File: config.mk
export PLATFORM = asap7
export DESIGN_NAME = gobou_layer_seq
export DESIGN_NICKNAME = d
export VERILOG_FILES = /design/src/rtl/gobou_layer_seq.sv
export SDC_FILE = /design/constraint.sdc
export NUM_CORES = 1
export LEC_CHECK = 0
export BUFFER_PORTS_ARGS = -buffer_cell BUFx2_ASAP7_75t_R
export CAP_MARGIN = 15
export CORE_ASPECT_RATIO = 0.7
export CORE_UTILIZATION = 50
export CORNER = WC
export DETAILED_ROUTE_END_ITERATION = 16
export GPL_TIMING_DRIVEN = 0
export PLACE_DENSITY = 0.75
export SYNTH_ARGS = -nofsm -noshare
export SYNTH_HDL_FRONTEND = slang
export SYNTH_SLANG_ARGS = --single-unit
File: constraint.sdc
# times in ps, capacitances in fF
create_clock -name clk -period 1020 [get_ports clk]
set_input_delay 204 -clock clk [delete_from_list [all_inputs] [get_ports clk]]
set_output_delay 204 -clock clk [all_outputs]
set_load 1 [all_outputs]
File: src/rtl/gobou_layer_seq.sv
// -----------------------------------------------------------------------------
// gobou_layer_seq
// Layer scheduler for the gobou fully-connected engine. A small descriptor
// table (one entry per layer: total_in, total_out, input_addr, output_addr)
// is loaded by the host while idle. One start pulse then runs the first
// min(num_layer, MAXLAYER) layers back-to-back. Each layer's descriptor is
// presented, req is pulsed, and the sequencer waits for gobou's ack. Entries
// with a zero unit count are skipped without issuing req.
//
// Ports
//   clk, xrst          clock, asynchronous active-low reset
//   cfg_we/cfg_layer   descriptor write strobe and index (ignored while busy)
//   cfg_total_in/out   unit counts written to the selected entry
//   cfg_input/output_addr  image-memory base addresses written to the entry
//   num_layer          number of layers to run, sampled with start
//   start              single-cycle launch request
//   ack                gobou layer-complete pulse
//   req                single-cycle launch pulse to gobou
//   total_in/out, input_addr, output_addr   active descriptor to gobou
//   cur_layer          index of the layer being fetched/run
//   busy               sequence in progress
//   done               single-cycle completion pulse
// -----------------------------------------------------------------------------
module gobou_layer_seq #(
   parameter int LWIDTH   = 10,
   parameter int IMGSIZE  = 12,
   parameter int MAXLAYER = 8,
   parameter int LAYERLOG = 3
) (
   input  logic                clk,
   input  logic                xrst,
   input  logic                cfg_we,
   input  logic [LAYERLOG-1:0] cfg_layer,
   input  logic [LWIDTH-1:0]   cfg_total_in,
   input  logic [LWIDTH-1:0]   cfg_total_out,
   input  logic [IMGSIZE-1:0]  cfg_input_addr,
   input  logic [IMGSIZE-1:0]  cfg_output_addr,
   input  logic [LAYERLOG:0]   num_layer,
   input  logic                start,
   input  logic                ack,
   output logic                req,
   output logic [LWIDTH-1:0]   total_in,
   output logic [LWIDTH-1:0]   total_out,
   output logic [IMGSIZE-1:0]  input_addr,
   output logic [IMGSIZE-1:0]  output_addr,
   output logic [LAYERLOG-1:0] cur_layer,
   output logic                busy,
   output logic                done
);

   typedef enum logic [2:0] {
      S_IDLE  = 3'd0,
      S_FETCH = 3'd1,
      S_ISSUE = 3'd2,
      S_WAIT  = 3'd3,
      S_FIN   = 3'd4
   } state_e;

   localparam logic [LAYERLOG:0]   MAX_CNT  = (LAYERLOG+1)'(MAXLAYER);
   localparam logic [LAYERLOG:0]   ONE_CNT  = (LAYERLOG+1)'(1);
   localparam logic [LAYERLOG:0]   ZERO_CNT = (LAYERLOG+1)'(0);
   localparam logic [LAYERLOG-1:0] ONE_LYR  = LAYERLOG'(1);
   localparam logic [LAYERLOG-1:0] ZERO_LYR = LAYERLOG'(0);

   state_e                state_q, state_d;
   // launch_q marks the cycle after start, in which the latched count decides
   // between fetching the first layer and finishing straight away.
   logic                  launch_q, launch_d;
   logic [LAYERLOG:0]     count_q, count_d;
   logic [LAYERLOG-1:0]   cur_layer_q, cur_layer_d;
   logic                  req_q, req_d;
   logic                  done_q, done_d;
   logic                  busy_q, busy_d;
   logic [LWIDTH-1:0]     tin_q, tin_d;
   logic [LWIDTH-1:0]     tout_q, tout_d;
   logic [IMGSIZE-1:0]    iaddr_q, iaddr_d;
   logic [IMGSIZE-1:0]    oaddr_q, oaddr_d;

   logic [LWIDTH-1:0]     tab_in_q   [MAXLAYER];
   logic [LWIDTH-1:0]     tab_out_q  [MAXLAYER];
   logic [IMGSIZE-1:0]    tab_iaddr_q[MAXLAYER];
   logic [IMGSIZE-1:0]    tab_oaddr_q[MAXLAYER];

   logic                  entry_empty_s;
   logic                  last_layer_s;

   assign entry_empty_s = (tab_in_q[cur_layer_q]  == {LWIDTH{1'b0}}) ||
                          (tab_out_q[cur_layer_q] == {LWIDTH{1'b0}});
   assign last_layer_s  = (({1'b0, cur_layer_q} + ONE_CNT) == count_q);

   // Descriptor table: host writes land only while no sequence is running.
   always_ff @(posedge clk) begin
      if (cfg_we && !busy_q) begin
         tab_in_q[cfg_layer]    <= cfg_total_in;
         tab_out_q[cfg_layer]   <= cfg_total_out;
         tab_iaddr_q[cfg_layer] <= cfg_input_addr;
         tab_oaddr_q[cfg_layer] <= cfg_output_addr;
      end
   end

   // State, layer counters and registered outputs.
   always_ff @(posedge clk or negedge xrst) begin
      if (!xrst) begin
         state_q     <= S_IDLE;
         launch_q    <= 1'b0;
         count_q     <= ZERO_CNT;
         cur_layer_q <= ZERO_LYR;
         req_q       <= 1'b0;
         done_q      <= 1'b0;
         busy_q      <= 1'b0;
         tin_q       <= {LWIDTH{1'b0}};
         tout_q      <= {LWIDTH{1'b0}};
         iaddr_q     <= {IMGSIZE{1'b0}};
         oaddr_q     <= {IMGSIZE{1'b0}};
      end else begin
         state_q     <= state_d;
         launch_q    <= launch_d;
         count_q     <= count_d;
         cur_layer_q <= cur_layer_d;
         req_q       <= req_d;
         done_q      <= done_d;
         busy_q      <= busy_d;
         tin_q       <= tin_d;
         tout_q      <= tout_d;
         iaddr_q     <= iaddr_d;
         oaddr_q     <= oaddr_d;
      end
   end

   // Next-state logic, including the layer counter advance.
   always_comb begin
      state_d     = state_q;
      launch_d    = 1'b0;
      count_d     = count_q;
      cur_layer_d = cur_layer_q;
      case (state_q)
         S_IDLE: begin
            if (launch_q) begin
               if (count_q != ZERO_CNT) begin
                  state_d = S_FETCH;
               end else begin
                  state_d = S_FIN;
               end
            end else if (start) begin
               launch_d    = 1'b1;
               cur_layer_d = ZERO_LYR;
               if (num_layer > MAX_CNT) begin
                  count_d = MAX_CNT;
               end else begin
                  count_d = num_layer;
               end
            end else begin
               state_d = S_IDLE;
            end
         end
         S_FETCH: begin
            // Empty entries advance immediately without a req.
            if (entry_empty_s) begin
               if (last_layer_s) begin
                  state_d = S_FIN;
               end else begin
                  cur_layer_d = cur_layer_q + ONE_LYR;
                  state_d     = S_FETCH;
               end
            end else begin
               state_d = S_ISSUE;
            end
         end
         S_ISSUE: begin
            state_d = S_WAIT;
         end
         S_WAIT: begin
            if (ack) begin
               if (last_layer_s) begin
                  state_d = S_FIN;
               end else begin
                  cur_layer_d = cur_layer_q + ONE_LYR;
                  state_d     = S_FETCH;
               end
            end else begin
               state_d = S_WAIT;
            end
         end
         S_FIN: begin
            state_d = S_IDLE;
         end
         default: begin
            state_d = S_IDLE;
         end
      endcase
   end

   // Output logic: pulses and busy follow the state being entered so they
   // line up with it; the descriptor is captured while in FETCH and held.
   always_comb begin
      req_d   = (state_d == S_ISSUE);
      done_d  = (state_d == S_FIN);
      busy_d  = launch_d || (state_d == S_FETCH) ||
                (state_d == S_ISSUE) || (state_d == S_WAIT);
      tin_d   = tin_q;
      tout_d  = tout_q;
      iaddr_d = iaddr_q;
      oaddr_d = oaddr_q;
      if (state_q == S_FETCH) begin
         tin_d   = tab_in_q[cur_layer_q];
         tout_d  = tab_out_q[cur_layer_q];
         iaddr_d = tab_iaddr_q[cur_layer_q];
         oaddr_d = tab_oaddr_q[cur_layer_q];
      end else begin
         tin_d   = tin_q;
      end
   end

   assign req         = req_q;
   assign done        = done_q;
   assign busy        = busy_q;
   assign cur_layer   = cur_layer_q;
   assign total_in    = tin_q;
   assign total_out   = tout_q;
   assign input_addr  = iaddr_q;
   assign output_addr = oaddr_q;

endmodule

After elaboration in Yosys (flattened, before gate mapping). Memory sizes are Yosys's and may differ from the RTL's. A register that Yosys moved wholly into a read port is not among the register bits. Index checks and enable logic that the tools add are counted.

Flip-flop bits (word level): 34. Memory bits (writable): 352. Input bits: 56. Output and inout bits: 50. Logic and storage cells: 63. Memories kept: 4.

Memory list: tab_iaddr_q (words 8, width 12, rd ports 1, clocked after Yosys merged registers in 1, write ports 1, RTL line 81) `logic [IMGSIZE-1:0] tab_iaddr_q[MAXLAYER];`; tab_oaddr_q (words 8, width 12, rd ports 1, clocked after Yosys merged registers in 1, write ports 1, RTL line 82) `logic [IMGSIZE-1:0] tab_oaddr_q[MAXLAYER];`; tab_in_q (words 8, width 10, rd ports 1, clocked after Yosys merged registers in 0, write ports 1, RTL line 79) `logic [LWIDTH-1:0] tab_in_q [MAXLAYER];`; tab_out_q (words 8, width 10, rd ports 1, clocked after Yosys merged registers in 0, write ports 1, RTL line 80) `logic [LWIDTH-1:0] tab_out_q [MAXLAYER];`.

Add/sub/neg operators: 2. Magnitude comparators: 1. Equal/unequal tests: 12. Mux-type cells: 19. Bitwise operators: 1. Reduce and logical (&&, ||, !) cells: 15.

Operators with widths (number): 3-bit two-way mux (11); 10-bit logical NOT (2); 3-bit by 2-bit equality test with 1-bit output (second input constant) (4); 3-bit one-hot mux with 4 select lines (1); 3-bit one-hot mux with 3 select lines (1); 2-bit inequality test (second input constant) (4); 3-bit by 1-bit equality test with 1-bit output (second input constant) (2); 1-bit two-way mux (5); 5-bit AND reduction (1); 3-bit by 1-bit adder with 4-bit output (second input constant) (1); 4-bit equality test (1); 4-bit greater-than comparator (second input constant) (1); 1-bit logical OR (4); 4-bit two-way mux (1); 4-bit nonzero test (1); 3-bit by 1-bit adder with 3-bit output (second input constant) (1); 3-bit equality test (second input constant) (1); 1-bit logical NOT (3); 3-bit logical NOT (1); 3-bit AND reduction (1); 3-bit nonzero test (1); 1-bit logical AND (1); 1-bit NOT (1).

Depth between registers and ports, before layout. Gate-level depths: netlist (run 1).

Depth after elaboration: 9. Gate-level depth with buffers: 12. Depth with buffers taken out: 8.

Worst setup path after synthesis (run 1). OpenSTA, ideal clock, no wires.

Path type: register to register. Start: register cur_layer_q[1] (netlist: cur_layer[1]). End: register busy_q (netlist: busy). Setup time: 34.8 ps. Arrival: 541.5 ps. Setup slack: 443.7 ps. Cell stages (with the launch flop): 11. Path buffers: 3. Cells stage by stage: DFFASRHQNx1 BUFx12f BUFx12f OA211x2 AOI21x1 AND4x1 AND5x1 AO221x1 BUFx6f AO32x1 AO211x2.

Word-level cells in the longest chain between the ends: 9. Elaborated cells between the ends (all ways): 17.

Ends and longest elaborated chain: start, declared (RTL line 70) `logic [LAYERLOG-1:0] cur_layer_q, cur_layer_d;`; start signal, assigned (RTL line 119) `cur_layer_q <= cur_layer_d;`; 3-bit by 1-bit adder with 4-bit output (tied with other cells) (RTL line 89) `assign last_layer_s = (({1'b0, cur_layer_q} + ONE_CNT) == count_q);`; 4-bit equality test (tied with other cells) (RTL line 89); 3-bit two-way mux / 1-bit logical OR (equally long branches) (RTL line 159, 174, 87); 3-bit two-way mux (on tied branches) (RTL line 173, 158); 3-bit one-hot mux with 4 select lines (*) (RTL line 136) `case (state_q)`; 3-bit by 1-bit equality test with 1-bit output (RTL line 198) `busy_d = launch_d || (state_d == S_FETCH) ||`; 1-bit logical OR (2 in series) (RTL line 198); 1-bit logical OR (*) (RTL line 199) `(state_d == S_ISSUE) || (state_d == S_WAIT);`; via busy_d (RTL line 73) `logic busy_q, busy_d;`; end signal, assigned (RTL line 122) `busy_q <= busy_d;`; end, declared (RTL line 73).

The timed path passes the listed nets; every way through them passes the cells marked *. A chain may end at the register's enable or synchronous reset.

Worst setup path after layout (run 1).
Start: register cur_layer_q[1] (netlist: cur_layer[1]). End: output port cur_layer[1].

RTL lines: end, declared (RTL line 46) `output logic [LAYERLOG-1:0] cur_layer,`.

No word-level cell between the ends.

==> impl_metrics.py, run 1 <==
metrics = {
    "run_status": {
        "status": "completed",
    },
    "floorplanning": {
        "start_util": 0.5059,
        "rows": 71,
        "dieWidth_um": 29.68,
        "io_pins": 106,
        "dieArea_um2": 634.4,
        "core_area_um2": 530.0,
        "die_h_um": 21.38,
    },
    "layout": {
        "diodes": 0,
        "drive_gt1_frac": 0.2174,
        "syn2layout_area_growth_pct": 9.249,
        "layout.cells.most_common_list": "395 x AO21x1, 367 x NOR2x1, 352 x DFFHQNx1",
        "final_nets": 2300,
        "mostFrequentLayoutCell": "AO21x1",
    },
    "worst_setup_path": {
        "start_kind": "flip-flop",
        "path_cells": "INVx2, BUFx2, BUFx2, BUFx2, BUFx2",
        "endpoint_kind": "output port",
        "critical-path-max-stage-delay_ps": 141,
        "critPathKind": "flip-flop to output port",
        "rrSetupSlack_ps": 337,
        "rr_endpoint": "busy$_DFF_PN0_",
        "arrival_ps": 589,
        "path_common_cell": "BUFx2",
        "worst-path-buf-inv": 5,
        "crit_slowest_cell": "DFFASRHQNx1",
        "worst-path-max-fanout": 10,
        "required_ps": 816,
        "cp_top_family": "buffers and inverters",
        "rr_worst_depth": 10,
        "worstReg2RegStart": "cur_layer[1]$_DFFE_PN0P_",
    },
    "clock_network": {
        "clk_path_buf_depth": 3,
        "ctsResizeCount": 0,
        "cts_max_level": 1,
        "insertion_delay_ps": 138,
        "tritoncts": "built",
        "holdBufCountCts": 0,
        "cts_root_buf": "BUFx8",
        "post_cts.repair.setup_buffers": 0,
        "cts_made_buffers": 22,
        "path_clk_slew_ps": 26,
        "cts.sinks": 409,
    },
    "synth": {
        "synth_top_area_share": 0.3828,
        "synth_seq_cells": 409,
        "synth_area_leaders": "DFFHQNx1 38%, AO21x1 13%, NOR2x1 12%",
        "synth_area_per_cell_um2": 0.1304,
        "yosysTopAreaCell": "DFFHQNx1",
        "syn_area_um2": 268.2,
        "ys.warnings.count": 1,
        "synth.distinct_cells": 40,
        "synth_cells": 2057,
        "yosysSeqAreaShare": 0.4634,
    },
    "routing": {
        "routed_wl_mm": 7.096,
        "drc_errors": 0,
        "drtIter0Drc": 425,
        "vias": 19710,
        "dr.pass1.iters": 4,
        "routed_via_density": 8.086,
        "wl_per_cell_um": 2.912,
        "ant_nets": 0,
    },
    "power": {
        "power_density_nw_per_um2": 6674,
        "ir_drop_mv": 2.174,
        "total_leakage_power_uw": 3.051,
    },
    "timing": {
        "worst_pin_slew_ps": 128.5,
        "final-max-slew-violation-count": 0,
        "rsz0062_at_grt": "false",
        "finalClockSkew_ps": 15.25,
        "setup_viol": 0,
        "hold_ws_ps": 71.54,
        "fmax_mhz": 1260,
        "hold_viol": 0,
        "timing.final.crit_share": 0.7779,
        "timing.setup.tns_ps": 0,
        "min_period_ps": 793.4,
        "slew_headroom": 0.5983,
    },
    "worst_hold_path": {
        "hp-class": "input pin to asynchronous set/reset pin",
    },
    "grt": {
        "grt_pass1_vias": 17160,
        "grt_max_degree": 27,
        "grtUsageTotal": 0.1306,
        "gr-total-overflow": 0,
        "grt_first_pass_wirelength_mm": 10.22,
    },
    "run": {
        "cap_viol_max_count": 0,
    },
    "place": {
        "dp_hpwl_mm": 5.120,
        "globalplace.congestion": 0.6149,
        "portBuffers": 105,
    },
}
==> kinds of logic after synthesis <==
kind of cell,after synthesis,share of synthesized area
buf+inv,335,0.07683
flops,409,0.4634
other cells,1,0.0001631
xor+xnor,2,0.001196
compound gates,603,0.2250
simple gates,707,0.2334
==> stage by stage <==
stage | setup slack (ps) | instances | utilization | total power, uW | cell area (um2)
3_5_place_dp | 355.0 | 2398 | 0.5359 | 1693 | 284.0
5_1_grt | 215.2 | 2437 | 0.5527 | 2011 | 293.0
3_3_place_gp | 350.6 | 2396 | 0.5348 | 1679 | 283.5
6_report | 226.6 | 2437 | 0.5527 | 1955 | 293.0
2_1_floorplan | 443.7 | 2113 | - | 1541 | 270.6
4_1_cts | 237.4 | 2437 | 0.5527 | 1946 | 293.0
==> how the worst max path moves through the flow <==
stage	slack, ps	to	cells past startpoint	startpoint
after floorplan	444	busy$_DFF_PN0_	10	cur_layer[1]$_DFFE_PN0P_
final	227	cur_layer[1]	5	cur_layer[1]$_DFFE_PN0P_
after global placement	351	busy$_DFF_PN0_	10	cur_layer[1]$_DFFE_PN0P_
after detailed placement	355	busy$_DFF_PN0_	10	cur_layer[1]$_DFFE_PN0P_
after CTS	237	cur_layer[1]	5	cur_layer[1]$_DFFE_PN0P_
after global routing	215	cur_layer[1]	5	cur_layer[1]$_DFFE_PN0P_
==> metal layers <==
metal	wire length, um	share of wire	up-vias	track usage
M1	-	-	7085	-
M2	2684	0.38	10800	0.3288
M3	3055	0.43	1659	0.2396
M4	1229	0.17	161	0.05847
M5	124	0.017	2	0.01452
M6	1	0.00014	0	0
M7	0	0	-	0
==> Yosys cell counts <==
library cell	instances
AO32x1	2
AND4x1	8
OR2x2	1
DFFASRHQNx1	57
OR4x1	1
AOI211x1	16
AOI221x1	1
AND2x2	35
NAND2x1	194
INVx5	1
INVx4	1
AOI21x1	35
BUFx2	129
XOR2x2	1
OR3x1	51
BUFx6f	9
NOR2x1	367
AND3x1	39
AND2x4	3
OAI22x1	2
AO22x1	1
BUFx12f	3
OA21x2	12
XNOR2x2	1
TIEHIx1	1
OAI21x1	1
AO221x1	1
NOR2x2	1
AO21x1	395
OR5x1	1
AO33x2	16
AO211x2	1
AND5x1	2
BUFx4f	2
NAND3x1	4
DFFHQNx1	352
BUFx3	8
OA211x2	120
INVx2	1
INVx1	181
==> flip-flops by register name, indices dropped and copies added, names as in the netlist, 2 cells and up <==
| name | cells |
|---|---|
| state_q | 2 |
| total_in | 10 |
| cur_layer | 3 |
| tab_iaddr_q | 96 |
| output_addr | 12 |
| total_out | 10 |
| tab_in_q | 80 |
| count_q | 4 |
| input_addr | 12 |
| tab_oaddr_q | 96 |
| tab_out_q | 80 |
==> layout make-up <==
class	instances	area (um2)
Fill cell	2595	237.1
Sequential cell	409	124.3
Multi-Input combinational cell	1312	123.3
Buffer	151	12.44
Timing Repair Buffer	107	8.252
Inverter	184	8.165
Clock buffer	31	7.961
Tap cell	178	5.190
Tie cell	57	2.493
Clock inverter	8	0.9477
==> power by group <==
group / switching, uW / internal (uW) / leakage [uW]
clock: 131 / 130 / 0.181
sequential: 141 / 722 / 1.27
combinational: 392 / 436 / 1.60
==> worst register-to-register path, stage by stage (launching register included) <==
cell and delay, ps:
DFFASRHQNx1 138, BUFx12f 57, NOR2x2 31, BUFx3 58
AO33x2 75, AOI211x1 58, AND4x1 68, AO221x1 45
BUFx6f 33, AO32x1 46, AO211x2 44
No activity file was read; power rests on OpenSTA's default activity.
==> run 2, diff against run 1 <==
--- a/config.mk
+++ b/config.mk
@@ -12,7 +12,7 @@
 export CORNER = WC
 export DETAILED_ROUTE_END_ITERATION = 16
 export GPL_TIMING_DRIVEN = 0
-export PLACE_DENSITY = 0.75
+export PLACE_DENSITY = 0.78
 export SYNTH_ARGS = -nofsm -noshare
 export SYNTH_HDL_FRONTEND = slang
 export SYNTH_SLANG_ARGS = --single-unit
==> constraint.sdc (replaced) <==
# times in ps, capacitances in fF
create_clock -name clk -period 660 [get_ports clk]
set_input_delay 132 -clock clk [delete_from_list [all_inputs] [get_ports clk]]
set_output_delay 132 -clock clk [all_outputs]
set_load 1 [all_outputs]
==> impl_metrics.py, run 2 (synthesized netlist as in run 1, its figures left out) <==
metrics = {
    "run_status": {
        "status": "completed",
    },
    "layout": {
        "reg_top3": "tab_iaddr_q x96, tab_oaddr_q x96",
        "final_area_um2": 294.4,
        "drive_gt1_frac": 0.2195,
        "final_cells": 2442,
        "mostFrequentLayoutCell": "AO21x1",
        "layout.cells.most_common_list": "395 x AO21x1, 367 x NOR2x1, 352 x DFFHQNx1",
        "diodes": 0,
        "n_fill_cell": 2601,
        "syn2layout_area_growth_pct": 9.803,
        "final_nets": 2304,
    },
    "routing": {
        "routed_wl_mm": 6.973,
        "drtIter0Drc": 621,
        "drc_errors": 0,
        "routed_via_density": 8.043,
        "ant_nets": 0,
        "wl_per_cell_um": 2.855,
        "vias": 19640,
        "dr.pass1.iters": 6,
    },
    "grt": {
        "grtUsageTotal": 0.1288,
        "grt_first_pass_wirelength_mm": 10.11,
        "grt_max_degree": 27,
        "gr-total-overflow": 0,
        "grt_pass1_vias": 17010,
    },
    "timing": {
        "min_period_ps": 653.5,
        "fmax_mhz": 1530,
        "worst_pin_slew_ps": 121.3,
        "rsz0062_at_grt": "true",
        "finalClockSkew_ps": 17.22,
        "setup_viol": 0,
        "timing.final.crit_share": 0.9901,
        "final-max-slew-violation-count": 0,
        "hold_viol": 0,
        "slew_headroom": 0.6209,
        "timing.setup.tns_ps": 0,
    },
    "worst_setup_path": {
        "cp_top_family": "compound AO/OA/AOI/OAI gates",
        "endpoint_kind": "flip-flop",
        "path_common_cell": "BUFx12f",
        "critical-path-max-stage-delay_ps": 115,
        "required_ps": 774,
        "path_cells": "BUFx3, BUFx12f, BUFx12f, OA211x2, AOI21x1, AND4x2, AND5x1, AO221x1, BUFx6f, AO32x1, AO211x2",
        "critPathKind": "flip-flop to flip-flop",
        "start_kind": "flip-flop",
        "arrival_ps": 767,
        "crit_slowest_cell": "DFFASRHQNx1",
        "worst-path-buf-inv": 4,
        "worst-path-max-fanout": 10,
    },
    "floorplanning": {
        "start_util": 0.5059,
        "core_area_um2": 530.0,
        "io_pins": 106,
        "dieArea_um2": 634.4,
        "die_h_um": 21.38,
        "dieWidth_um": 29.68,
        "rows": 71,
    },
    "clock_network": {
        "cts_made_buffers": 22,
        "tritoncts": "built",
        "path_clk_slew_ps": 27,
        "cts.sinks": 409,
        "cts_root_buf": "BUFx8",
        "cts_max_level": 1,
        "clk_path_buf_depth": 3,
        "insertion_delay_ps": 139,
    },
    "place": {
        "dp_hpwl_mm": 5.028,
        "dp_cells": 2398,
        "placed_area_um2": 284.0,
        "globalplace.congestion": 0.6123,
        "portBuffers": 105,
    },
    "power": {
        "power_density_nw_per_um2": 10380,
        "ir_drop_mv": 3.889,
        "total_leakage_power_uw": 3.087,
    },
    "run": {
        "cap_viol_max_count": 0,
    },
    "worst_hold_path": {
        "hp-class": "input pin to asynchronous set/reset pin",
    },
}
-- run 2: per-stage QoR --
step                        util  hold WS (ps)  power [uW]  worst slack [ps]
after detailed placement  0.5359         101.5        2611            -8.189
after global routing      0.5555         19.73        3141            -5.660
after floorplan                -         98.41        2380             83.65
final                     0.5555         19.39        3055             6.521
after CTS                 0.5552         21.41        3039             1.975
after global placement    0.5348         101.5        2590            -6.536
-- run 2: area by class of cell --
class	instances	area, um2	share of cell area
Buffer	151	12.52	0.04254
Clock buffer	35	9.346	0.03174
Clock inverter	5	0.6707	0.002278
Inverter	184	8.165	0.02773
Multi-Input combinational cell	1312	123.3	0.4187
Sequential cell	409	124.3	0.4220
Tap cell	178	5.190	0.01763
Tie cell	57	2.493	0.008467
Timing Repair Buffer	111	8.529	0.02897
-- run 2: where the power goes --
group | leakage (uW) | internal (uW) | switching, uW
Combinational | 1.61 | 676 | 606
Sequential | 1.27 | 1120 | 216
Clock | 0.208 | 237 | 202
-- run 2: metal layers --
layer / vias up / routed length [um] / part of all wire / GRT usage
M6: 0 / 1 / 0.00014 / 0
M2: 10620 / 2574 / 0.37 / 0.3281
M4: 158 / 1251 / 0.18 / 0.05312
M3: 1761 / 3010 / 0.43 / 0.2344
M1: 7094 / - / - / -
M5: 4 / 134 / 0.019 / 0.01708
M7: - / 0 / 0 / 0
-- run 2: worst register-to-register path: cells and delay by family (launching register included) --
family / cells / stage delay [ps]
AO/OA/AOI/OAI: 5 / 222
buffers and inverters: 4 / 157
AND/OR/NAND/NOR: 2 / 135
flip-flops: 1 / 115
-- run 2: worst paths after layout --
path	startpoint	end	slack (ps)	depth (start not counted)
worst max-delay path	cur_layer[1]$_DFFE_PN0P_	busy$_DFF_PN0_	7	11
worst min-delay path	xrst	input_addr[2]$_DFFE_PN0P_	19	2
worst max register to register	cur_layer[1]$_DFFE_PN0P_	busy$_DFF_PN0_	7	11
worst min register to register	output_addr[6]$_DFFE_PN0P_	output_addr[6]$_DFFE_PN0P_	102	2
max in group asynchronous	xrst	total_in[0]$_DFFE_PN0P_	527	3
min in group clk	cfg_total_in[3]	tab_in_q[4][3]$_DFFE_PP_	37	2
-- run 2: what timing repair did --
| action | 4_1_cts | 5_1_grt |
|---|---|---|
| pin swaps | 1 | 3 |
| resized for setup | 1 | 4 |
| endpoints found under the setup margin | 3 | 5 |
| setup buffers | 2 | 1 |
| hold buffers | 1 | 0 |
| endpoints found under the hold margin | 11 | 0 |
==> run 3, diff against run 2 <==
--- a/config.mk
+++ b/config.mk
@@ -8,11 +8,11 @@
 export BUFFER_PORTS_ARGS = -buffer_cell BUFx2_ASAP7_75t_R
 export CAP_MARGIN = 15
 export CORE_ASPECT_RATIO = 0.7
-export CORE_UTILIZATION = 50
+export CORE_UTILIZATION = 35
 export CORNER = WC
 export DETAILED_ROUTE_END_ITERATION = 16
 export GPL_TIMING_DRIVEN = 0
-export PLACE_DENSITY = 0.78
+export PLACE_DENSITY = 0.61
 export SYNTH_ARGS = -nofsm -noshare
 export SYNTH_HDL_FRONTEND = slang
 export SYNTH_SLANG_ARGS = --single-unit
==> constraint.sdc (replaced) <==
# times in ps, capacitances in fF
create_clock -name clk -period 660 [get_ports clk]
set_input_delay 132 -clock clk [delete_from_list [all_inputs] [get_ports clk]]
set_output_delay 132 -clock clk [all_outputs]
set_load 10 [all_outputs]
==> impl_metrics.py, run 3 (synthesized netlist as in run 1, its figures left out) <==
metrics = {
    "run_status": {
        "status": "completed",
    },
    "layout": {
        "n_fill_cell": 3581,
        "final_nets": 2309,
        "mostFrequentLayoutCell": "AO21x1",
        "syn2layout_area_growth_pct": 10.22,
        "diodes": 0,
        "drive_gt1_frac": 0.2216,
        "regArea_um2": 124.3,
        "reg_top3": "tab_iaddr_q x96, tab_oaddr_q x96",
        "final_util": 0.3897,
        "layout.cells.most_common_list": "395 x AO21x1, 367 x NOR2x1, 352 x DFFHQNx1",
        "multi_input_area_um2": 123.3,
    },
    "worst_setup_path": {
        "rr_endpoint": "busy$_DFF_PN0_",
        "worstReg2RegStart": "cur_layer[1]$_DFFE_PN0P_",
        "required_ps": 769,
        "rr_worst_depth": 11,
        "arrival_ps": 760,
        "critPathKind": "flip-flop to flip-flop",
        "worst-path-max-fanout": 10,
        "start_kind": "flip-flop",
        "rrSetupSlack_ps": 9,
        "endpoint_kind": "flip-flop",
    },
    "place": {
        "globalplace.congestion": 0.6000,
        "dp_hpwl_mm": 5.497,
        "portBuffers": 105,
        "dp_slack_ps": -21.60,
    },
    "routing": {
        "ant_nets": 0,
        "wl_per_cell_um": 3.078,
        "drtIter0Drc": 607,
        "m2_length_mm": 3.235,
        "route.m3.wl_mm": 3.136,
        "m4WireLength_mm": 1.080,
        "dr.pass1.iters": 4,
        "drc_errors": 0,
        "vias": 19730,
        "routed_wl_mm": 7.642,
        "routed_via_density": 7.946,
    },
    "floorplanning": {
        "rows": 85,
        "dieWidth_um": 35.08,
        "core_area_um2": 758.5,
        "start_util": 0.3536,
        "io_pins": 106,
        "die_h_um": 25.16,
        "dieArea_um2": 882.6,
    },
    "clock_network": {
        "tritoncts": "built",
        "clk_path_buf_depth": 3,
        "cts_root_buf": "BUFx8",
        "cts_max_level": 1,
        "path_clk_slew_ps": 26,
        "cts_made_buffers": 23,
        "cts.sinks": 409,
        "insertion_delay_ps": 142,
    },
    "grt": {
        "grtUsageTotal": 0.1011,
        "grt_pass1_vias": 16900,
        "busiest_layer": "M2",
        "gr-usage-m4": 0.03820,
        "grt_max_degree": 29,
        "gr-total-overflow": 0,
        "m3_usage": 0.1735,
        "grt_util_m2": 0.2710,
        "grt_first_pass_wirelength_mm": 10.83,
    },
    "power": {
        "power_uw": 3190,
        "power_density_nw_per_um2": 10790,
        "ir_drop_mv": 3.293,
        "total_leakage_power_uw": 3.089,
    },
    "timing": {
        "final-max-slew-violation-count": 0,
        "slew_headroom": 0.6112,
        "layout_setup_ws_ps": 8.521,
        "min_period_ps": 651.5,
        "setup_viol": 0,
        "finalClockSkew_ps": 18.72,
        "hold_ws_ps": 17.47,
        "fmax_mhz": 1535,
        "worst_pin_slew_ps": 124.4,
        "rsz0062_at_grt": "true",
        "hold_viol": 0,
        "timing.final.crit_share": 0.9871,
    },
    "run": {
        "cap_viol_max_count": 0,
    },
    "worst_hold_path": {
        "hp-class": "input pin to asynchronous set/reset pin",
    },
}
-- run 3: changes by cell type in the layout (fill, tap and decap cells not counted), sizes merged --
| cell | delta |
|---|---|
| BUF | +5 |
| CKINVDC | -1 |
| INV | +2 |
-- run 3: critical path, cell delays in order, from the launching register on --
cell and delay (ps):
DFFASRHQNx1 102, BUFx2 42, INVx2 16, AND2x4 36
BUFx3 44, OA211x2 63, AOI211x1 59, AND5x1 85
AO221x1 50, BUFx6f 32, AO32x1 44, AO211x2 42
-- run 3: final cells by class --
type                       instances  area share
clock buffer                      36     0.03063
tie                               57    0.008436
clock inverter                     6    0.001825
inverter                         184     0.02763
buffer                           150     0.04223
sequential                       409      0.4204
multi-input combinational       1312      0.4171
timing repair buffer             116     0.03073
tap                              213     0.02102
-- run 3: through the flow --
step / TNS [ps] / instance area (um2) / std cells
final: 0 / 295.6 / 2483
after global routing: -1.911 / 295.6 / 2483
after CTS: 0 / 295.2 / 2480
after detailed placement: -35.02 / 285.1 / 2433
after global placement: -29.08 / 284.5 / 2431
after floorplan: 0 / 270.6 / 2113
-- run 3: worst max-delay path by stage --
stage                        startpoint              to  slack, ps  depth (start not counted)
2_1_floorplan  cur_layer[1]$_DFFE_PN0P_  busy$_DFF_PN0_         84                         10
3_3_place_gp   cur_layer[1]$_DFFE_PN0P_  busy$_DFF_PN0_        -19                         10
3_5_place_dp   cur_layer[1]$_DFFE_PN0P_  busy$_DFF_PN0_        -22                         10
4_1_cts        cur_layer[1]$_DFFE_PN0P_  busy$_DFF_PN0_          7                         11
5_1_grt        cur_layer[1]$_DFFE_PN0P_  busy$_DFF_PN0_         -2                         11
6_report       cur_layer[1]$_DFFE_PN0P_  busy$_DFF_PN0_          9                         11
-- run 3: what timing repair did --
item,4_1_cts,5_1_grt
hold endpoints to repair,13,0
setup buffers,5,3
hold buffers,1,0
resized for setup,4,4
endpoints found under the setup margin,4,3
pin swaps,2,3
-- run 3: power by group --
| group | switching (uW) | internal (uW) | total [uW] |
|---|---|---|---|
| clock network | 203 | 227 | 429 |
| registers | 214 | 1120 | 1330 |
| logic | 740 | 687 | 1430 |
| total | 1160 | 2030 | 3190 |
-- run 3: layer usage --
metal / up-vias / share of wire
M1: 7105 / -
M2: 10920 / 0.42
M3: 1569 / 0.41
M4: 138 / 0.14
M5: 4 / 0.024
M6: 0 / 0.00013
M7: - / 0
